File: src/rtl/lane_sup_pkg.sv
// ---------------------------------------------------------------------------
// lane_sup_pkg
// Shared definitions for the lane lock supervisor: FSM state encoding and the
// default widths/lane count used by the supervisor, its interface and the
// counters it instantiates.
// ---------------------------------------------------------------------------
package lane_sup_pkg;

    localparam int N_LANES_DEF        = 20;
    localparam int NB_TIMER_DEF       = 16;
    localparam int NB_QUAL_DEF        = 8;
    localparam int NB_RESTART_CNT_DEF = 8;

    // The numeric codes are visible on o_state, so they are fixed explicitly.
    typedef enum logic [2:0] {
        ST_IDLE      = 3'd0,
        ST_WAIT_LOCK = 3'd1,
        ST_QUALIFY   = 3'd2,
        ST_LOCKED    = 3'd3,
        ST_RESTART   = 3'd4
    } sup_state_e;

endpackage

File: src/rtl/lane_lock_supervisor_if.sv
// ---------------------------------------------------------------------------
// lane_lock_supervisor_if
// Bundles the control, lane-status, register-file and status signals of the
// lane lock supervisor.
//   master : side that drives enable/valid/signal_ok/block_lock and the
//            register-file controls, and observes the status outputs
//   slave  : the supervisor itself
// Signal names keep the i_/o_ direction prefixes as seen from the supervisor.
// ---------------------------------------------------------------------------
interface lane_lock_supervisor_if
    import lane_sup_pkg::*;
#(
    parameter int N_LANES        = N_LANES_DEF,
    parameter int NB_TIMER       = NB_TIMER_DEF,
    parameter int NB_QUAL        = NB_QUAL_DEF,
    parameter int NB_RESTART_CNT = NB_RESTART_CNT_DEF
);

    logic                      i_enable;
    logic                      i_valid;
    logic                      i_signal_ok;
    logic [N_LANES-1:0]        i_block_lock;
    logic [N_LANES-1:0]        i_rf_lane_mask;
    logic [NB_TIMER-1:0]       i_rf_lock_timeout;
    logic [NB_QUAL-1:0]        i_rf_qualify_cycles;
    logic [NB_QUAL-1:0]        i_rf_restart_cycles;
    logic                      i_rf_clear_status;

    logic [N_LANES-1:0]        o_lane_signal_ok;
    logic                      o_all_locked;
    logic                      o_align_enable;
    logic [2:0]                o_state;
    logic [N_LANES-1:0]        o_lost_lock_sticky;
    logic [NB_RESTART_CNT-1:0] o_restart_count;

    modport master (
        output i_enable, i_valid, i_signal_ok, i_block_lock, i_rf_lane_mask,
               i_rf_lock_timeout, i_rf_qualify_cycles, i_rf_restart_cycles,
               i_rf_clear_status,
        input  o_lane_signal_ok, o_all_locked, o_align_enable, o_state,
               o_lost_lock_sticky, o_restart_count
    );

    modport slave (
        input  i_enable, i_valid, i_signal_ok, i_block_lock, i_rf_lane_mask,
               i_rf_lock_timeout, i_rf_qualify_cycles, i_rf_restart_cycles,
               i_rf_clear_status,
        output o_lane_signal_ok, o_all_locked, o_align_enable, o_state,
               o_lost_lock_sticky, o_restart_count
    );

endinterface

File: src/rtl/sat_counter.sv
// ---------------------------------------------------------------------------
// sat_counter
// Saturating up-counter with synchronous clear and a terminal-count flag.
// Ports:
//   clock, reset : clock and asynchronous active-high reset
//   clear_i      : return the count to zero (wins over inc_i)
//   inc_i        : advance by one; the count holds at all-ones
//   limit_i      : terminal value
//   done_o       : count has reached or passed limit_i
// ---------------------------------------------------------------------------
module sat_counter #(
    parameter int WIDTH = 8
) (
    input  logic             clock,
    input  logic             reset,
    input  logic             clear_i,
    input  logic             inc_i,
    input  logic [WIDTH-1:0] limit_i,
    output logic             done_o
);

    localparam logic [WIDTH-1:0] ONE = WIDTH'(1);

    logic [WIDTH-1:0] count_q;

    // Count register: clear has priority, increments stop at all-ones.
    always_ff @(posedge clock or posedge reset) begin
        if (reset) begin
            count_q <= '0;
        end else if (clear_i) begin
            count_q <= '0;
        end else if (inc_i && (count_q != '1)) begin
            count_q <= count_q + ONE;
        end
    end

    // ">=" rather than "==" so that lowering the limit mid-count still
    // terminates instead of waiting for a wrap that never comes.
    assign done_o = (count_q >= limit_i);

endmodule

File: src/rtl/lane_lock_supervisor.sv
// ---------------------------------------------------------------------------
// lane_lock_supervisor
// Sequences the per-lane block synchronisers of the receive PCS: gates each
// lane's signal_ok, restarts lanes that miss the lock timeout, qualifies a
// stable all-lane lock before enabling alignment, and keeps sticky lost-lock
// status plus a saturating restart counter.
// Ports:
//   i_clock, i_reset : clock, asynchronous active-high reset
//   bus (slave)      : enable/valid/signal_ok, per-lane block_lock,
//                      register-file controls in; lane signal_ok, lock
//                      status, state code, sticky bits, restart count out
// All outputs are registered from the next-state values.
// ---------------------------------------------------------------------------
module lane_lock_supervisor
    import lane_sup_pkg::*;
#(
    parameter int N_LANES        = N_LANES_DEF,
    parameter int NB_TIMER       = NB_TIMER_DEF,
    parameter int NB_QUAL        = NB_QUAL_DEF,
    parameter int NB_RESTART_CNT = NB_RESTART_CNT_DEF
) (
    input  logic                  i_clock,
    input  logic                  i_reset,
    lane_lock_supervisor_if.slave bus
);

    localparam logic [NB_TIMER-1:0]       TIMER_ONE = NB_TIMER'(1);
    localparam logic [NB_QUAL-1:0]        QUAL_ONE  = NB_QUAL'(1);
    localparam logic [NB_RESTART_CNT-1:0] CNT_ONE   = NB_RESTART_CNT'(1);

    sup_state_e                state_q, state_d;
    logic [N_LANES-1:0]        restartLanes_q, restartLanes_d;
    logic [N_LANES-1:0]        laneOk_q, laneOk_d;
    logic                      locked_q, locked_d;
    logic [N_LANES-1:0]        sticky_q, sticky_d;
    logic [NB_RESTART_CNT-1:0] restartCount_q, restartCount_d;

    logic               abort;
    logic               allLk;
    logic [N_LANES-1:0] droppedLanes;
    logic [N_LANES-1:0] stickySet;
    logic               restartEntry;

    logic                timerClr, timerInc, timerDone, timeoutHit;
    logic [NB_TIMER-1:0] timerLimit;
    logic                qualClr, qualInc, qualDone;
    logic                rstClr, rstInc, rstDone;
    logic [NB_QUAL-1:0]  rstLimit;

    assign abort        = !bus.i_enable || !bus.i_signal_ok;
    assign allLk        = &(bus.i_block_lock | bus.i_rf_lane_mask);
    assign droppedLanes = ~bus.i_block_lock & ~bus.i_rf_lane_mask;

    // The counters compare "count >= limit"; the limits are shifted by one
    // so that the timer fires on timer+1 == timeout and restart ends on
    // rst+1 >= max(restart_cycles, 1).
    assign timerLimit = bus.i_rf_lock_timeout - TIMER_ONE;
    assign rstLimit   = (bus.i_rf_restart_cycles == '0) ? '0
                                                        : (bus.i_rf_restart_cycles - QUAL_ONE);
    assign timeoutHit = (bus.i_rf_lock_timeout != '0) && timerDone;

    // Counter controls. The timer survives QUALIFY->WAIT_LOCK so that the
    // timeout bounds the whole acquisition, but restarts after LOCKED or
    // RESTART. It only advances on cycles that stay in WAIT_LOCK.
    always_comb begin
        timerClr = abort || (state_q == ST_IDLE) || (state_q == ST_LOCKED)
                   || (state_q == ST_RESTART);
        timerInc = (state_q == ST_WAIT_LOCK) && bus.i_valid && !allLk && !timeoutHit;
        qualClr  = abort || (state_q != ST_QUALIFY);
        qualInc  = (state_q == ST_QUALIFY) && bus.i_valid && allLk && !qualDone;
        rstClr   = abort || (state_q != ST_RESTART);
        rstInc   = (state_q == ST_RESTART) && bus.i_valid && !rstDone;
    end

    sat_counter #(.WIDTH(NB_TIMER)) u_timer (
        .clock   (i_clock),
        .reset   (i_reset),
        .clear_i (timerClr),
        .inc_i   (timerInc),
        .limit_i (timerLimit),
        .done_o  (timerDone)
    );

    sat_counter #(.WIDTH(NB_QUAL)) u_qual (
        .clock   (i_clock),
        .reset   (i_reset),
        .clear_i (qualClr),
        .inc_i   (qualInc),
        .limit_i (bus.i_rf_qualify_cycles),
        .done_o  (qualDone)
    );

    sat_counter #(.WIDTH(NB_QUAL)) u_rst (
        .clock   (i_clock),
        .reset   (i_reset),
        .clear_i (rstClr),
        .inc_i   (rstInc),
        .limit_i (rstLimit),
        .done_o  (rstDone)
    );

    // State and registered outputs.
    always_ff @(posedge i_clock or posedge i_reset) begin
        if (i_reset) begin
            state_q        <= ST_IDLE;
            restartLanes_q <= '0;
            laneOk_q       <= '0;
            locked_q       <= 1'b0;
            sticky_q       <= '0;
            restartCount_q <= '0;
        end else begin
            state_q        <= state_d;
            restartLanes_q <= restartLanes_d;
            laneOk_q       <= laneOk_d;
            locked_q       <= locked_d;
            sticky_q       <= sticky_d;
            restartCount_q <= restartCount_d;
        end
    end

    // Next state. Abort overrides everything, independent of i_valid; every
    // other transition is evaluated only on valid cycles except leaving IDLE.
    always_comb begin
        state_d        = state_q;
        restartLanes_d = restartLanes_q;
        stickySet      = '0;
        restartEntry   = 1'b0;
        if (abort) begin
            state_d = ST_IDLE;
        end else begin
            case (state_q)
                ST_IDLE: begin
                    state_d = ST_WAIT_LOCK;
                end
                ST_WAIT_LOCK: begin
                    if (bus.i_valid) begin
                        if (allLk) begin
                            state_d = ST_QUALIFY;
                        end else if (timeoutHit) begin
                            state_d        = ST_RESTART;
                            restartLanes_d = droppedLanes;
                            restartEntry   = 1'b1;
                        end
                    end
                end
                ST_QUALIFY: begin
                    if (bus.i_valid) begin
                        if (!allLk) begin
                            state_d = ST_WAIT_LOCK;
                        end else if (qualDone) begin
                            state_d = ST_LOCKED;
                        end
                    end
                end
                ST_LOCKED: begin
                    if (bus.i_valid && !allLk) begin
                        state_d   = ST_WAIT_LOCK;
                        stickySet = droppedLanes;
                    end
                end
                ST_RESTART: begin
                    if (bus.i_valid && rstDone) begin
                        state_d = ST_WAIT_LOCK;
                    end
                end
                default: begin
                    state_d = ST_IDLE;
                end
            endcase
        end
    end

    // Output values for the coming cycle. Clear-status loses to a same-cycle
    // set/increment so no lost-lock or restart event goes unrecorded.
    always_comb begin
        laneOk_d = '0;
        locked_d = 1'b0;
        case (state_d)
            ST_WAIT_LOCK, ST_QUALIFY: laneOk_d = ~bus.i_rf_lane_mask;
            ST_LOCKED: begin
                laneOk_d = ~bus.i_rf_lane_mask;
                locked_d = 1'b1;
            end
            ST_RESTART: laneOk_d = ~bus.i_rf_lane_mask & ~restartLanes_d;
            default:    laneOk_d = '0;
        endcase

        sticky_d = (bus.i_rf_clear_status ? '0 : sticky_q) | stickySet;

        if (restartEntry) begin
            restartCount_d = (restartCount_q == '1) ? restartCount_q
                                                    : (restartCount_q + CNT_ONE);
        end else if (bus.i_rf_clear_status) begin
            restartCount_d = '0;
        end else begin
            restartCount_d = restartCount_q;
        end
    end

    assign bus.o_lane_signal_ok   = laneOk_q;
    assign bus.o_all_locked       = locked_q;
    assign bus.o_align_enable     = locked_q;
    assign bus.o_state            = state_q;
    assign bus.o_lost_lock_sticky = sticky_q;
    assign bus.o_restart_count    = restartCount_q;

endmodule

File: src/flat_wrapper.sv
// flat-port wrapper written by rule: the top's interface ports become plain ports
module lane_lock_supervisor_flat import lane_sup_pkg::*;
#(
    parameter int N_LANES        = N_LANES_DEF,
    parameter int NB_TIMER       = NB_TIMER_DEF,
    parameter int NB_QUAL        = NB_QUAL_DEF,
    parameter int NB_RESTART_CNT = NB_RESTART_CNT_DEF
)
  (i_clock, i_reset, bus_i_enable, bus_i_valid, bus_i_signal_ok, bus_i_block_lock, bus_i_rf_lane_mask, bus_i_rf_lock_timeout, bus_i_rf_qualify_cycles, bus_i_rf_restart_cycles, bus_i_rf_clear_status, bus_o_lane_signal_ok, bus_o_all_locked, bus_o_align_enable, bus_o_state, bus_o_lost_lock_sticky, bus_o_restart_count);
  lane_lock_supervisor_if #(.N_LANES(N_LANES), .NB_TIMER(NB_TIMER), .NB_QUAL(NB_QUAL), .NB_RESTART_CNT(NB_RESTART_CNT)) bus_i ();
  input  logic i_clock;
  input  logic i_reset;
  input wire logic [$bits(bus_i.i_enable)-1:0] bus_i_enable;
  input wire logic [$bits(bus_i.i_valid)-1:0] bus_i_valid;
  input wire logic [$bits(bus_i.i_signal_ok)-1:0] bus_i_signal_ok;
  input wire logic [$bits(bus_i.i_block_lock)-1:0] bus_i_block_lock;
  input wire logic [$bits(bus_i.i_rf_lane_mask)-1:0] bus_i_rf_lane_mask;
  input wire logic [$bits(bus_i.i_rf_lock_timeout)-1:0] bus_i_rf_lock_timeout;
  input wire logic [$bits(bus_i.i_rf_qualify_cycles)-1:0] bus_i_rf_qualify_cycles;
  input wire logic [$bits(bus_i.i_rf_restart_cycles)-1:0] bus_i_rf_restart_cycles;
  input wire logic [$bits(bus_i.i_rf_clear_status)-1:0] bus_i_rf_clear_status;
  output wire logic [$bits(bus_i.o_lane_signal_ok)-1:0] bus_o_lane_signal_ok;
  output wire logic [$bits(bus_i.o_all_locked)-1:0] bus_o_all_locked;
  output wire logic [$bits(bus_i.o_align_enable)-1:0] bus_o_align_enable;
  output wire logic [$bits(bus_i.o_state)-1:0] bus_o_state;
  output wire logic [$bits(bus_i.o_lost_lock_sticky)-1:0] bus_o_lost_lock_sticky;
  output wire logic [$bits(bus_i.o_restart_count)-1:0] bus_o_restart_count;
  assign bus_i.i_enable = bus_i_enable;
  assign bus_i.i_valid = bus_i_valid;
  assign bus_i.i_signal_ok = bus_i_signal_ok;
  assign bus_i.i_block_lock = bus_i_block_lock;
  assign bus_i.i_rf_lane_mask = bus_i_rf_lane_mask;
  assign bus_i.i_rf_lock_timeout = bus_i_rf_lock_timeout;
  assign bus_i.i_rf_qualify_cycles = bus_i_rf_qualify_cycles;
  assign bus_i.i_rf_restart_cycles = bus_i_rf_restart_cycles;
  assign bus_i.i_rf_clear_status = bus_i_rf_clear_status;
  assign bus_o_lane_signal_ok = bus_i.o_lane_signal_ok;
  assign bus_o_all_locked = bus_i.o_all_locked;
  assign bus_o_align_enable = bus_i.o_align_enable;
  assign bus_o_state = bus_i.o_state;
  assign bus_o_lost_lock_sticky = bus_i.o_lost_lock_sticky;
  assign bus_o_restart_count = bus_i.o_restart_count;
  lane_lock_supervisor #(.N_LANES(N_LANES), .NB_TIMER(NB_TIMER), .NB_QUAL(NB_QUAL), .NB_RESTART_CNT(NB_RESTART_CNT)) u_core (.i_clock(i_clock), .i_reset(i_reset), .bus(bus_i));
endmodule
File: config.mk
export PLATFORM = asap7
export DESIGN_NAME = lane_lock_supervisor_flat
export DESIGN_NICKNAME = d
export VERILOG_FILES = /design/src/rtl/lane_sup_pkg.sv /design/src/rtl/lane_lock_supervisor_if.sv /design/src/rtl/sat_counter.sv /design/src/rtl/lane_lock_supervisor.sv /design/src/flat_wrapper.sv
export SDC_FILE = /design/constraint.sdc
export NUM_CORES = 1
export LEC_CHECK = 0
export ABC_AREA = 1
export BUFFER_PORTS_ARGS = -buffer_cell BUFx2_ASAP7_75t_R
export CORE_MARGIN = 3
export CORE_UTILIZATION = 60
export CORNER = BC
export CTS_BUF_LIST = BUFx16f_ASAP7_75t_R
export DETAILED_ROUTE_END_ITERATION = 12
export GPL_ROUTABILITY_DRIVEN = 1
export PLACE_DENSITY_LB_ADDON = 0.3
export SYNTH_ARGS = -nofsm -noshare
export SYNTH_HDL_FRONTEND = slang
export SYNTH_SLANG_ARGS = --single-unit
export TNS_END_PERCENT = 10
File: constraint.sdc
# times in ps, capacitances in fF
create_clock -name i_clock -period 830 [get_ports i_clock]
set_input_delay 41.5 -clock i_clock [delete_from_list [all_inputs] [get_ports i_clock]]
set_output_delay 41.5 -clock i_clock [all_outputs]
set_load 10 [all_outputs]
==> Yosys cells after proc, flatten, opt, wreduce, memory -nomap -nowiden <==
Cells that the tools add are included.
{ "word_totals": {"reg_bits": 104, "in_bits": 78, "elab_cells": 112} }
{ "classes": {"add_sub_neg": 6, "magnitude_cmp": 3, "n_eq_ne": 15, "n_mux": 36, "bitwise_logic": 7, "n_reduce_logical": 36} }
{ "ops": {"columns": ["cell", "count"], "rows": [
  ["20-bit 2-to-1 mux", 9],
  ["8-bit 2-to-1 mux", 8],
  ["20-bit NOT", 3],
  ["20-bit AND", 2],
  ["20-bit bitwise OR", 2],
  ["20-bit one-hot mux with 2 select lines", 1],
  ["16-bit 2-to-1 mux", 2],
  ["3-bit 2-to-1 mux", 9],
  ["8-bit by 1-bit adder with 8-bit output, second input constant", 3],
  ["20-bit AND reduction", 1],
  ["16-bit by 1-bit adder with 16-bit output, second input constant", 1],
  ["16-bit >= comparator", 1],
  ["8-bit >= comparator", 2],
  ["16-bit != test, second input constant", 1],
  ["8-bit != test, second input constant", 2],
  ["16-bit nonzero test", 1],
  ["16-bit by 1-bit subtractor with 16-bit output, second input constant", 1],
  ["3-bit one-hot mux with 5 select lines", 1],
  ["1-bit logical AND", 14],
  ["3-bit by 2-bit == test with 1-bit output, second input constant", 4],
  ["8-bit == test, second input constant", 1],
  ["8-bit zero test", 1],
  ["2-bit nonzero test", 4],
  ["8-bit by 1-bit subtractor with 8-bit output, second input constant", 1],
  ["other kinds (11)", 28]
]} }

==> Depth between registers and ports, before layout <==
Gate-level depths: netlist of the first run.
{ "logic_depth": {"word_depth": 11, "mapped_depth": 17} }

==> Modules after synthesis <==
Synthesis of the first run repeated with hierarchy kept, for this count alone.
{ "unflattened": {"cells_unflattened": 853, "area_unflattened_um2": 111.114} }
{ "by_module_without_submodules": {"columns": ["module", "n_inst", "cells_per_inst", "area_per_inst_um2", "seq_area_each_um2"], "rows": [
  ["lane_lock_supervisor", 1, 506, 66.878, 27.294],
  ["sat_counter (u_core.u_timer)", 1, 179, 22.716, 6.065],
  ["sat_counter (u_core.u_qual ...)", 2, 84, 10.760, 3.033]
]} }

==> Worst setup path before layout of the first run <==
OpenSTA, ideal clock, no wires.
{ "synth_timing": {"kind": "input to register", "startpoint": "in bus_i_rf_lock_timeout[3]", "endpoint": "reg u_core.laneOk_q[17] (netlist: u_core.bus.o_lane_signal_ok[17])", "setup_time_ps": 15.2, "arrival_time_ps": 303.3, "t_required_ps": 814.8, "slack_ps": 511.6, "path_stages": 16, "path_cell_list": "NOR2x1 NAND2x2 NOR2x2 NAND3x1 XNOR2x1 AOI21x1 NAND2x1 NOR2x2 INVx1 NOR2x1 OAI21x1 NOR2x2 BUFx12f NAND2x2 OAI21x1 AOI21x1"} }
{ "synth_via": {"elab_chain_cells": 11} }
{ "synth_rtl": {"columns": ["element", "line", "rtl"], "rows": [
  ["start: declaration", "flat_wrapper.sv:18", "input wire logic [$bits(bus_i.i_rf_lock_timeout)-1:0] bus_i_rf_lock_timeout;"],
  ["16-bit by 1-bit subtractor with 16-bit output", "lane_lock_supervisor.sv:57", "assign timerLimit = bus.i_rf_lock_timeout - TIMER_ONE;"],
  ["16-bit >= comparator", "sat_counter.sv:39", "assign done_o = (count_q >= limit_i);"],
  ["1-bit logical AND (*)", "lane_lock_supervisor.sv:60", "assign timeoutHit = (bus.i_rf_lock_timeout != '0) && timerDone;"],
  ["20-bit 2-to-1 mux (*)", "lane_lock_supervisor.sv:139", "end else if (timeoutHit) begin"],
  ["20-bit 2-to-1 mux (*)", "lane_lock_supervisor.sv:137", "if (allLk) begin"],
  ["20-bit 2-to-1 mux (*)", "lane_lock_supervisor.sv:136", "if (bus.i_valid) begin"],
  ["20-bit 2-to-1 mux (*)", "lane_lock_supervisor.sv:131", "case (state_q)"],
  ["20-bit 2-to-1 mux (*)", "lane_lock_supervisor.sv:128", "if (abort) begin"],
  ["via u_core.restartLanes_d[17]", "lane_lock_supervisor.sv:32", "logic [N_LANES-1:0] restartLanes_q, restartLanes_d;"],
  ["20-bit NOT (*)", "lane_lock_supervisor.sv:184", "ST_RESTART: laneOk_d = ~bus.i_rf_lane_mask & ~restartLanes_d;"],
  ["20-bit AND (*)", "lane_lock_supervisor.sv:184", null],
  ["20-bit one-hot mux with 2 select lines (*)", "lane_lock_supervisor.sv:178", "case (state_d)"],
  ["via u_core.laneOk_d[17]", "lane_lock_supervisor.sv:33", "logic [N_LANES-1:0] laneOk_q, laneOk_d;"],
  ["end signal: assignment", "lane_lock_supervisor.sv:114", "laneOk_q <= laneOk_d;"],
  ["end: declaration", "lane_lock_supervisor.sv:33", null]
]} }
Mark *: on every way through the listed nets, which the timed path passes. The rest lies on a longest branch.
A chain may end at the register's enable or synchronous reset.

==> Worst setup path after layout of the first run <==
{ "layout_timing": {"startpoint": "in bus_i_rf_lock_timeout[0]", "endpoint": "reg u_core.laneOk_q[1] (netlist: u_core.bus.o_lane_signal_ok[1])"} }
Same word-level chain as after synthesis.

==> results.toml, run 1 <==
[outcome]
outcome = "completed"

[timing]
worstMarginPinSlew_ps = 230
finalSetupViolCount = 0
fmax_mhz = 2440
hold_viol = 0
rsz0062_at_grt = "false"
setup_slack_ps = 421
fin_crit_ps = 409
slew_headroom_pct = 28.1
skew_ps = 3.77
report.final.slew_viol_count = 0
tns_ps = 0
period_share_pct = 49.3

[placed_design]
io_buffers = 130
dp_slack_ps = 389
hpwl_mm = 1.76
placed_cell_area_um2 = 114
gp_congestion = 0.574

[run]
maxCapViolations = 0

[power_and_ir_drop]
seq_power_share_pct = 33.1
p_sw_mw = 0.117
pwr-share-clk_pct = 50.4
internal_power_mw = 0.241
power_density_mw_per_mm2 = 3030
irDropWorstVdd_v = 0.00162
swShare_pct = 32.6
combinationalPowerShare_pct = 16.5
leakagePower_nw = 61.9

[floorplanning]
dieArea_um2 = 357
die_y_um = 18.9
ios = 131
rows = 46
die_w_um = 18.9
coreArea_um2 = 160
start_util_pct = 62.4

[grt]
grtUsageTotal_pct = 7.17
grt_pass1_vias = 6746
grt_overflow = 0
grt_max_degree = 75
grt_pass1_wl_mm = 3.34

[clock_network]
hold_buffers = 0
cts_tree = "built"
cts_buffer_depth = 2
clock-root-buffer = "BUFx16f"
cts.sinks = 104
clk_latency_ps = 39
cts_resized = 0
htreeDepth = 3
cts_setup_buffers = 0
path_clk_slew_ps = 14
cts_buffers = 9

[critical_path]
crit_type = "primary input to register"
ff2ff_path_depth = 14
reg2reg_to = "u_core.bus.o_lane_signal_ok[1]$_DFF_PP0_"
crit_chain = "BUFx2, NOR2x2, NAND2x2, NOR2x2, NAND3x1, XNOR2x1, AOI21x1, NAND2x1, NOR2x2, INVx1, NOR2x1, OAI21x1, NOR2x2, NAND2x1, OAI21x1, AOI21x1"
r2r-start = "u_core.u_timer.count_q[0]$_DFFE_PP0P_"
crit_path_end_kind = "register"
critPathRequiredTime_ps = 851
cp_common_cell = "NOR2x2"
r2r_slack_ps = 449
critical-path-max-stage-delay_ps = 85
cp_slowest_cell = "NOR2x2"
cp-start-kind = "primary input"
worstPathArrival_ps = 430
crit_path_max_fanout = 42

[routing]
route.m4.wl_um = 328
drtPass1Iterations = 4
drc = 0
wl_m3_um = 976
wire_per_inst_um = 1.99
antenna_left = 0
first_iter_violations = 150
vias_per_cell = 6.71
vias = 7189
drt_wl_total_mm = 2.13
m2Wirelength_um = 677

[final_layout]
diodes = 0
fillers = 895
area_growth_pct = 18.6
final_common_cell = "BUFx2"
fin_nets = 1052
postLayoutCellArea_um2 = 118
drive_gt1_share_pct = 25.5
seq_area_um2 = 39.4
layout_common_cells = "BUFx2 (130), INVx1 (127), DFFASRHQNx1 (104), TIEHIx1 (104), NOR2x1 (85)"
multiInputGateArea_um2 = 52.4

[synthesis]
netlist.area_leader.share_pct = 39.6
yosysTopAreaCell = "DFFASRHQNx1"
synth-seq-cells = 104
synth_compound_area_share_pct = 21.2
synth_comb_area_leader = "simple AND/OR/NAND/NOR gates"
synth_warnings = 1
synth_seq_area_share_pct = 39.6
synth-xor-area-share_pct = 3.26
synth_simple_gate_area_share_pct = 27.4
ys_async_sr_fraction_pct = 100
netlist_area_um2 = 99.7
synth_top_cells_by_area = "DFFASRHQNx1 (40%), NOR2x1 (7.5%), OAI21x1 (6.8%), AOI21x1 (6.7%), NAND2x1 (5.7%)"
syn-mean-instance-area_um2 = 0.133
synth_cells = 752
synthAdderAreaFrac_pct = 0.658
synth.distinct_cells = 40
synth_flop_cell = "DFFASRHQNx1"

[min_path]
hold_start = "bus_i_rf_lane_mask[16]"
min_path_cells = 3
worstHoldEndpoint = "u_core.bus.o_lane_signal_ok[16]$_DFF_PP0_"
hold_class = "primary input to register"
==> cells in the mapped netlist, types with 3 or more instances <==
| cell type | number |
|---|---|
| NAND3x1 | 11 |
| AND2x2 | 23 |
| AND5x1 | 3 |
| NOR2x1 | 85 |
| BUFx2 | 20 |
| XNOR2x2 | 4 |
| NAND2x1 | 65 |
| DFFASRHQNx1 | 104 |
| XOR2x2 | 13 |
| AND3x1 | 31 |
| INVx1 | 127 |
| AO22x1 | 4 |
| MAJx2 | 5 |
| NOR2x2 | 6 |
| OA21x2 | 12 |
| NOR3x1 | 3 |
| NAND2x2 | 12 |
| OAI21x1 | 58 |
| OR2x2 | 23 |
| OR4x1 | 19 |
| AOI21x1 | 57 |
| AO32x1 | 20 |
| AO21x1 | 26 |
==> flip-flops by register name, summed over array words and instances (netlist names) <==
| name | flops |
|---|---|
| u_core.bus.o_lane_signal_ok | 20 |
| u_core.bus.o_lost_lock_sticky | 20 |
| u_core.restartLanes_q | 20 |
| u_core.u_timer.count_q | 16 |
| u_core.bus.o_restart_count | 8 |
| u_core.u_qual.count_q | 8 |
| u_core.u_rst.count_q | 8 |
| u_core.bus.o_state | 3 |
| u_core.bus.o_align_enable | 1 |
==> power groups by stage <==
stage	clock network [mW]	registers, mW	logic [mW]
floorplan	0	0.121	0.0423
global placement	0	0.121	0.0582
detailed placement	0	0.121	0.0586
CTS	0.181	0.119	0.0587
global route	0.188	0.118	0.0617
finish	0.180	0.119	0.0589
==> critical path, delay by kind of cell <==
family	cells	cell delay [ps]
and+or+nand+nor	9	243
xor gates and xnor gates	1	22
buffers and inverters	2	26
AOI/OAI and AO/OA	4	69
==> kinds of logic (layout without fill, tap and decap cells) <==
family | count (synthesis) | after routing
other | 1 | 104
buffers and inverters | 152 | 276
adders and majority gates | 5 | 5
AOI/OAI and AO/OA | 186 | 186
and+or+nand+nor | 284 | 284
DFF | 104 | 104
xor gates and xnor gates | 20 | 20
==> area by class of cell <==
cell class                      count  share of cell area (%)
Clock buffer                        9                    2.44
Clock inverter                      7                   0.666
Inverter                          128                    4.76
Multi-Input combinational cell    495                    44.3
Sequential cell                   104                    33.4
Tap cell                           92                    2.27
Tie cell                          104                    3.85
Timing Repair Buffer              132                    8.31
==> how the worst max path moves through the flow <==
stage | start | to | slack (ps) | cells past startpoint
finish | bus_i_rf_lock_timeout[0] | u_core.bus.o_lane_signal_ok[1]$_DFF_PP0_ | 421 | 16
global route | bus_i_rf_lock_timeout[0] | u_core.bus.o_lane_signal_ok[2]$_DFF_PP0_ | 412 | 17
CTS | bus_i_rf_lock_timeout[0] | u_core.bus.o_lane_signal_ok[1]$_DFF_PP0_ | 428 | 16
detailed placement | bus_i_rf_lock_timeout[0] | u_core.bus.o_lane_signal_ok[1]$_DFF_PP0_ | 389 | 16
global placement | bus_i_rf_lock_timeout[0] | u_core.bus.o_lane_signal_ok[2]$_DFF_PP0_ | 398 | 16
floorplan | bus_i_rf_lock_timeout[3] | u_core.bus.o_lane_signal_ok[17]$_DFF_PP0_ | 512 | 16
==> per-layer routing <==
layer | vias up | track usage, % | part of all wire (%)
M7 | - | 0 | 0.047
M6 | 2 | 0 | 0
M5 | 2 | 3.19 | 6.9
M4 | 104 | 4.47 | 15
M3 | 471 | 13.5 | 46
M2 | 3826 | 14.1 | 32
M1 | 2784 | - | -
==> metrics by stage <==
| stage | util, % | cells | power (mW) | hold slack, ps |
|---|---|---|---|---|
| 3_3_place_gp | 71.6 | 1054 | 0.179 | 37.6 |
| 6_report | 74.0 | 1071 | 0.358 | 19.2 |
| 3_5_place_dp | 71.6 | 1054 | 0.180 | 38.0 |
| 4_1_cts | 73.9 | 1070 | 0.359 | 18.0 |
| 2_1_floorplan | - | 855 | 0.164 | 36.8 |
| 5_1_grt | 74.0 | 1071 | 0.368 | 17.7 |
Power figures use the tool's default switching activity.
==> run 2, diff against run 1 <==
Settings changed: ABC_AREA 1 to 0, CORE_UTILIZATION 60 to 51.
Clock period 830 ps to 355 ps, I/O delays scaled along.
==> results.toml, run 2 <==
[timing]
setup_slack_ps = 4.71
fin_crit_ps = 350
report.final.slew_viol_count = 0
hold_viol = 0
worstMarginPinSlew_ps = 140
slew_headroom_pct = 56.2
skew_ps = 7.58
fmax_mhz = 2850
period_share_pct = 98.7
finalSetupViolCount = 0
rsz0062_at_grt = "true"

[synthesis]
syn-mean-instance-area_um2 = 0.145
synth_cells = 604
ys_async_sr_fraction_pct = 100
synth-seq-cells = 104
synth_warnings = 1
yosysMostFrequentCell = "DFFASRHQNx1"
synth_common_cells = "DFFASRHQNx1 (104), INVx1 (83), OR3x1 (58)"
synth.distinct_cells = 39
synth_top_cells_by_area = "DFFASRHQNx1 (45%), OR3x1 (5.8%), OAI21x1 (5.3%), INVx1 (4.1%), OR2x2 (3.9%)"
synth_seq_area_share_pct = 45.0
yosysTopAreaCell = "DFFASRHQNx1"
netlist.area_leader.share_pct = 45.0
netlist_area_um2 = 87.6
synth_flop_cell = "DFFASRHQNx1"

[final_layout]
drive_gt1_share_pct = 41.1
final_util_pct = 68.4
diodes = 0
layout_common_cells = "BUFx2 (168), DFFASRHQNx1 (104), TIEHIx1 (104), INVx1 (82), OR3x1 (58)"
postLayoutCellArea_um2 = 113
area_growth_pct = 29.5
fin_nets = 986
final_common_cell = "BUFx2"

[critical_path]
crit_cells = 14
cp_common_cell = "OA21x2"
crit_path_max_fanout = 6
crit_type = "register to register"
critPathRequiredTime_ps = 388
crit_path_end_kind = "register"
crit_chain = "OR2x2, AO22x1, AND3x2, OA211x2, AO32x1, OA31x2, OA21x2, OA21x2, OA21x2, OR4x2, BUFx6f, OR3x1, OA21x2, OA211x2"
path_buf_inv = 1
critPathTopFamily = "compound AO/OA/AOI/OAI gates"
cp_slowest_cell = "DFFASRHQNx1"
cp-start-kind = "register"
worstPathArrival_ps = 383
critical-path-max-stage-delay_ps = 49
ff2ff_path_depth = 14

[floorplanning]
rows = 47
ios = 131
dieArea_um2 = 365
start_util_pct = 52.8
die_y_um = 19.1
die_w_um = 19.1
coreArea_um2 = 166

[routing]
drt_wl_total_mm = 2.18
vias_per_cell = 6.78
wire_per_inst_um = 2.17
first_iter_violations = 125
vias = 6830
drc = 0
antenna_left = 0
drtPass1Iterations = 4

[placed_design]
dp_slack_ps = -19.6
gp_congestion = 0.567
placed_cell_area_um2 = 106
hpwl_mm = 1.73
io_buffers = 130

[min_path]
hold_class = "primary input to register"
min_path_cells = 3

[clock_network]
cts_buffers = 9
htreeDepth = 3
cts.sinks = 104
cts_buffer_depth = 2
clock-root-buffer = "BUFx16f"
clk_latency_ps = 42
cts_tree = "built"
path_clk_slew_ps = 11

[power_and_ir_drop]
leakagePower_nw = 60.6
power_density_mw_per_mm2 = 7670
irDropWorstVdd_v = 0.00454

[grt]
grt_overflow = 0
grtUsageTotal_pct = 7.08
grt_pass1_vias = 6489
grt_max_degree = 64
grt_pass1_wl_mm = 3.38

[run]
maxCapViolations = 0

[outcome]
outcome = "completed"
[run 2: metal layers]
metal	wire length, um	track usage (%)	vias to the layer above	share of wire (%)
M1	-	-	2604	-
M3	1050	14.4	425	48
M6	0	0	0	0
M4	239	2.94	83	11
M2	748	14.2	3718	34
M5	144	3.02	0	6.6
M7	0	0	-	0
[run 2: final cells by class]
| cell class | instances | area, um2 |
|---|---|---|
| Fill cell | 837 | 52.3 |
| Multi-Input combinational cell | 396 | 43.0 |
| Sequential cell | 104 | 39.4 |
| Timing Repair Buffer | 209 | 16.1 |
| Tie cell | 104 | 4.55 |
| Inverter | 84 | 3.72 |
| Clock buffer | 9 | 2.89 |
| Tap cell | 94 | 2.74 |
| Clock inverter | 7 | 1.11 |
[run 2: kinds of logic after synthesis]
family / after synthesis / synth area share (%)
fa+ha+maj: 3 / 0.449
other cells: 1 / 0.0499
simple gates: 200 / 20.7
xor+xnor: 24 / 4.41
flops: 104 / 45.0
compound gates: 167 / 23.2
buf+inv: 105 / 6.22
[run 2: worst paths after layout]
kind	start	endpoint	slack, ps
max	u_core.u_timer.count_q[0]$_DFFE_PP0P_	u_core.bus.o_lane_signal_ok[16]$_DFF_PP0_	5
min	bus_i_block_lock[10]	u_core.bus.o_lost_lock_sticky[10]$_DFF_PP0_	2
max reg2reg	u_core.u_timer.count_q[0]$_DFFE_PP0P_	u_core.bus.o_lane_signal_ok[16]$_DFF_PP0_	5
min reg2reg	u_core.restartLanes_q[2]$_DFF_PP0_	u_core.restartLanes_q[2]$_DFF_PP0_	38
max in group asynchronous	i_reset	u_core.bus.o_lane_signal_ok[3]$_DFF_PP0_	245
min in group asynchronous	i_reset	u_core.u_qual.count_q[0]$_DFFE_PP0P_	4
[run 2: worst reg2reg max path: stages, from the launching register on]
cell         delay (ps)
DFFASRHQNx1          49
OR2x2                20
AO22x1               18
AND3x2               17
OA211x2              22
AO32x1               24
OA31x2               18
OA21x2               17
OA21x2               18
OA21x2               21
OR4x2                41
BUFx6f               20
OR3x1                21
OA21x2               15
OA211x2              23
[run 2: what timing repair did]
action | 4_1_cts | 5_1_grt
pin swaps | 1 | 3
endpoints found under the setup margin | 21 | 20
cloned | 2 | 0
resized for setup | 2 | 3
setup buffers | 1 | 0
hold buffers | 35 | 3
endpoints found under the hold margin | 21 | 3
[run 2: stage by stage]
step / hold slack, ps / power, mW / setup TNS [ps] / instances
2_1_floorplan: 12.9 / 0.386 / -105 / 707
3_3_place_gp: 26.7 / 0.429 / -377 / 950
3_5_place_dp: 27.0 / 0.431 / -638 / 950
4_1_cts: 0.0336 / 0.870 / 0 / 1004
5_1_grt: 0.244 / 0.893 / -1.84 / 1007
6_report: 2.40 / 0.870 / 0 / 1007
[run 2: report_power, final]
part	leakage [nW]	switching (mW)	internal, mW
registers	11.0	0.00397	0.283
logic	46.1	0.0888	0.0596
clock network	3.46	0.190	0.245
total	60.6	0.283	0.588
==> run 3, diff against run 2 <==
Settings changed: PLACE_DENSITY set to 0.75, PLACE_DENSITY_LB_ADDON 0.3 to unset.
==> results.toml, run 3 (synthesis gave the netlist of run 2 again) <==
[clock_network]
htreeDepth = 3
clock-root-buffer = "BUFx16f"
cts_buffer_depth = 2
cts.sinks = 104
clk_latency_ps = 39
path_clk_slew_ps = 12
cts_tree = "built"
cts_buffers = 9

[grt]
busiest_layer = "M2"
use_m4_pct = 2.59
grtUsageTotal_pct = 7.19
grt_overflow = 0
m3_usage_pct = 14.3
grt_pass1_wl_mm = 3.40
grt_max_degree = 56
grtUsagem2_pct = 14.3
grt_pass1_vias = 6569

[placed_design]
io_buffers = 130
dpl.cell_count = 951
dp_slack_ps = -28.2
hpwl_mm = 1.74
placed_cell_area_um2 = 106
gp_congestion = 0.563

[timing]
rsz0062_at_grt = "false"
fmax_mhz = 2870
period_share_pct = 98.1
skew_ps = 4.10
holdWs_ps = 2.72
tns_ps = 0
report.final.slew_viol_count = 0
hold_viol = 0
finalSetupViolCount = 0
worstMarginPinSlew_ps = 173
setup_slack_ps = 6.88
slew_headroom_pct = 45.8
fin_crit_ps = 348

[routing]
drtPass1Iterations = 4
wire_per_inst_um = 2.19
vias_per_cell = 6.79
drt_wl_total_mm = 2.22
vias = 6875
first_iter_violations = 164
antenna_left = 0
drc = 0

[floorplanning]
rows = 47
start_util_pct = 52.8
die_w_um = 19.1
ios = 131
die_y_um = 19.1
coreArea_um2 = 166
dieArea_um2 = 365

[power_and_ir_drop]
swShare_pct = 32.3
irDropWorstVdd_v = 0.00361
p_sw_mw = 0.281
internal_power_mw = 0.589
leakagePower_nw = 61.1
combinationalPowerShare_pct = 17.3
pwr-share-clk_pct = 49.6
seq_power_share_pct = 33.1
power_density_mw_per_mm2 = 7630
total_power_mw = 0.870

[final_layout]
drive_gt1_share_pct = 41.7
postLayoutCellArea_um2 = 114
fillers = 833
area_growth_pct = 30.0
layout_common_cells = "BUFx2 (175), DFFASRHQNx1 (104), TIEHIx1 (104), INVx1 (82), OR3x1 (58)"
finalNonFillerCells = 1013
diodes = 0
final_common_cell = "BUFx2"
final_util_pct = 68.7
fin_nets = 992

[run]
maxCapViolations = 0

[critical_path]
crit_path_max_fanout = 8
cp-start-kind = "register"
worstPathArrival_ps = 380
crit_path_end_kind = "register"
crit_type = "register to register"
critPathRequiredTime_ps = 387

[outcome]
outcome = "completed"

[min_path]
hold_class = "primary input to register"
==> run 3: cell count changes in the layout (fill, tap and decap cells not counted), sizes merged <==
cell / delta
NOR2: -1
BUF: +8
OR4: -1
==> run 3: path summary, 6_finish.rpt <==
path	to	startpoint	slack, ps	depth (start not counted)
min in group asynchronous	u_core.u_rst.count_q[6]$_DFFE_PP0P_	i_reset	11	2
hold / removal	u_core.bus.o_lost_lock_sticky[12]$_DFF_PP0_	bus_i_block_lock[12]	3	3
setup / recovery	u_core.bus.o_lane_signal_ok[12]$_DFF_PP0_	u_core.u_timer.count_q[0]$_DFFE_PP0P_	7	14
max in group asynchronous	u_core.bus.o_lane_signal_ok[16]$_DFF_PP0_	i_reset	251	3
hold reg to reg	u_core.restartLanes_q[17]$_DFF_PP0_	u_core.restartLanes_q[17]$_DFF_PP0_	38	1
setup reg to reg	u_core.bus.o_lane_signal_ok[12]$_DFF_PP0_	u_core.u_timer.count_q[0]$_DFFE_PP0P_	7	14
==> run 3: power by group through the flow <==
stage	sequential, mW	clock (mW)	combinational, mW
2_1_floorplan	0.293	0	0.0932
3_3_place_gp	0.293	0	0.137
3_5_place_dp	0.293	0	0.138
4_1_cts	0.288	0.434	0.149
5_1_grt	0.287	0.446	0.157
6_report	0.287	0.432	0.151
==> run 3: final cells by class <==
class	count	area (um2)	share of cell area [%]
tap	94	2.74	2.41
inverter	84	3.72	3.26
clock inverter	7	1.08	0.947
timing repair buffer	217	16.8	14.8
tie	104	4.55	3.99
clock buffer	9	2.89	2.53
sequential	104	39.4	34.6
multi-input combinational	394	42.7	37.5
==> run 3: repair_timing <==
action | in CTS | in global routing
resized for setup | 0 | 6
endpoints found under the setup margin | 0 | 39
setup buffers | 0 | 1
endpoints found under the hold margin | 31 | 0
hold buffers | 45 | 0
==> run 3: critical path, cell delays in order, from the launching register on <==
cell	delay [ps]
DFFASRHQNx1	46
OR2x2	19
AO22x1	18
AND3x2	17
OA211x2	22
AO32x1	25
OA31x2	18
OA21x2	17
OA21x2	18
OA21x2	19
OR4x2	42
BUFx6f	21
OR3x1	20
OA21x2	14
OA211x2	22
==> run 3: routing by layer <==
layer | part of all wire (%) | wire, um | vias to the layer above
M5 | 8.1 | 180 | 0
M6 | 0 | 0 | 0
M3 | 48 | 1060 | 438
M1 | - | - | 2612
M4 | 11 | 246 | 85
M2 | 33 | 729 | 3740
M7 | 0 | 0 | -
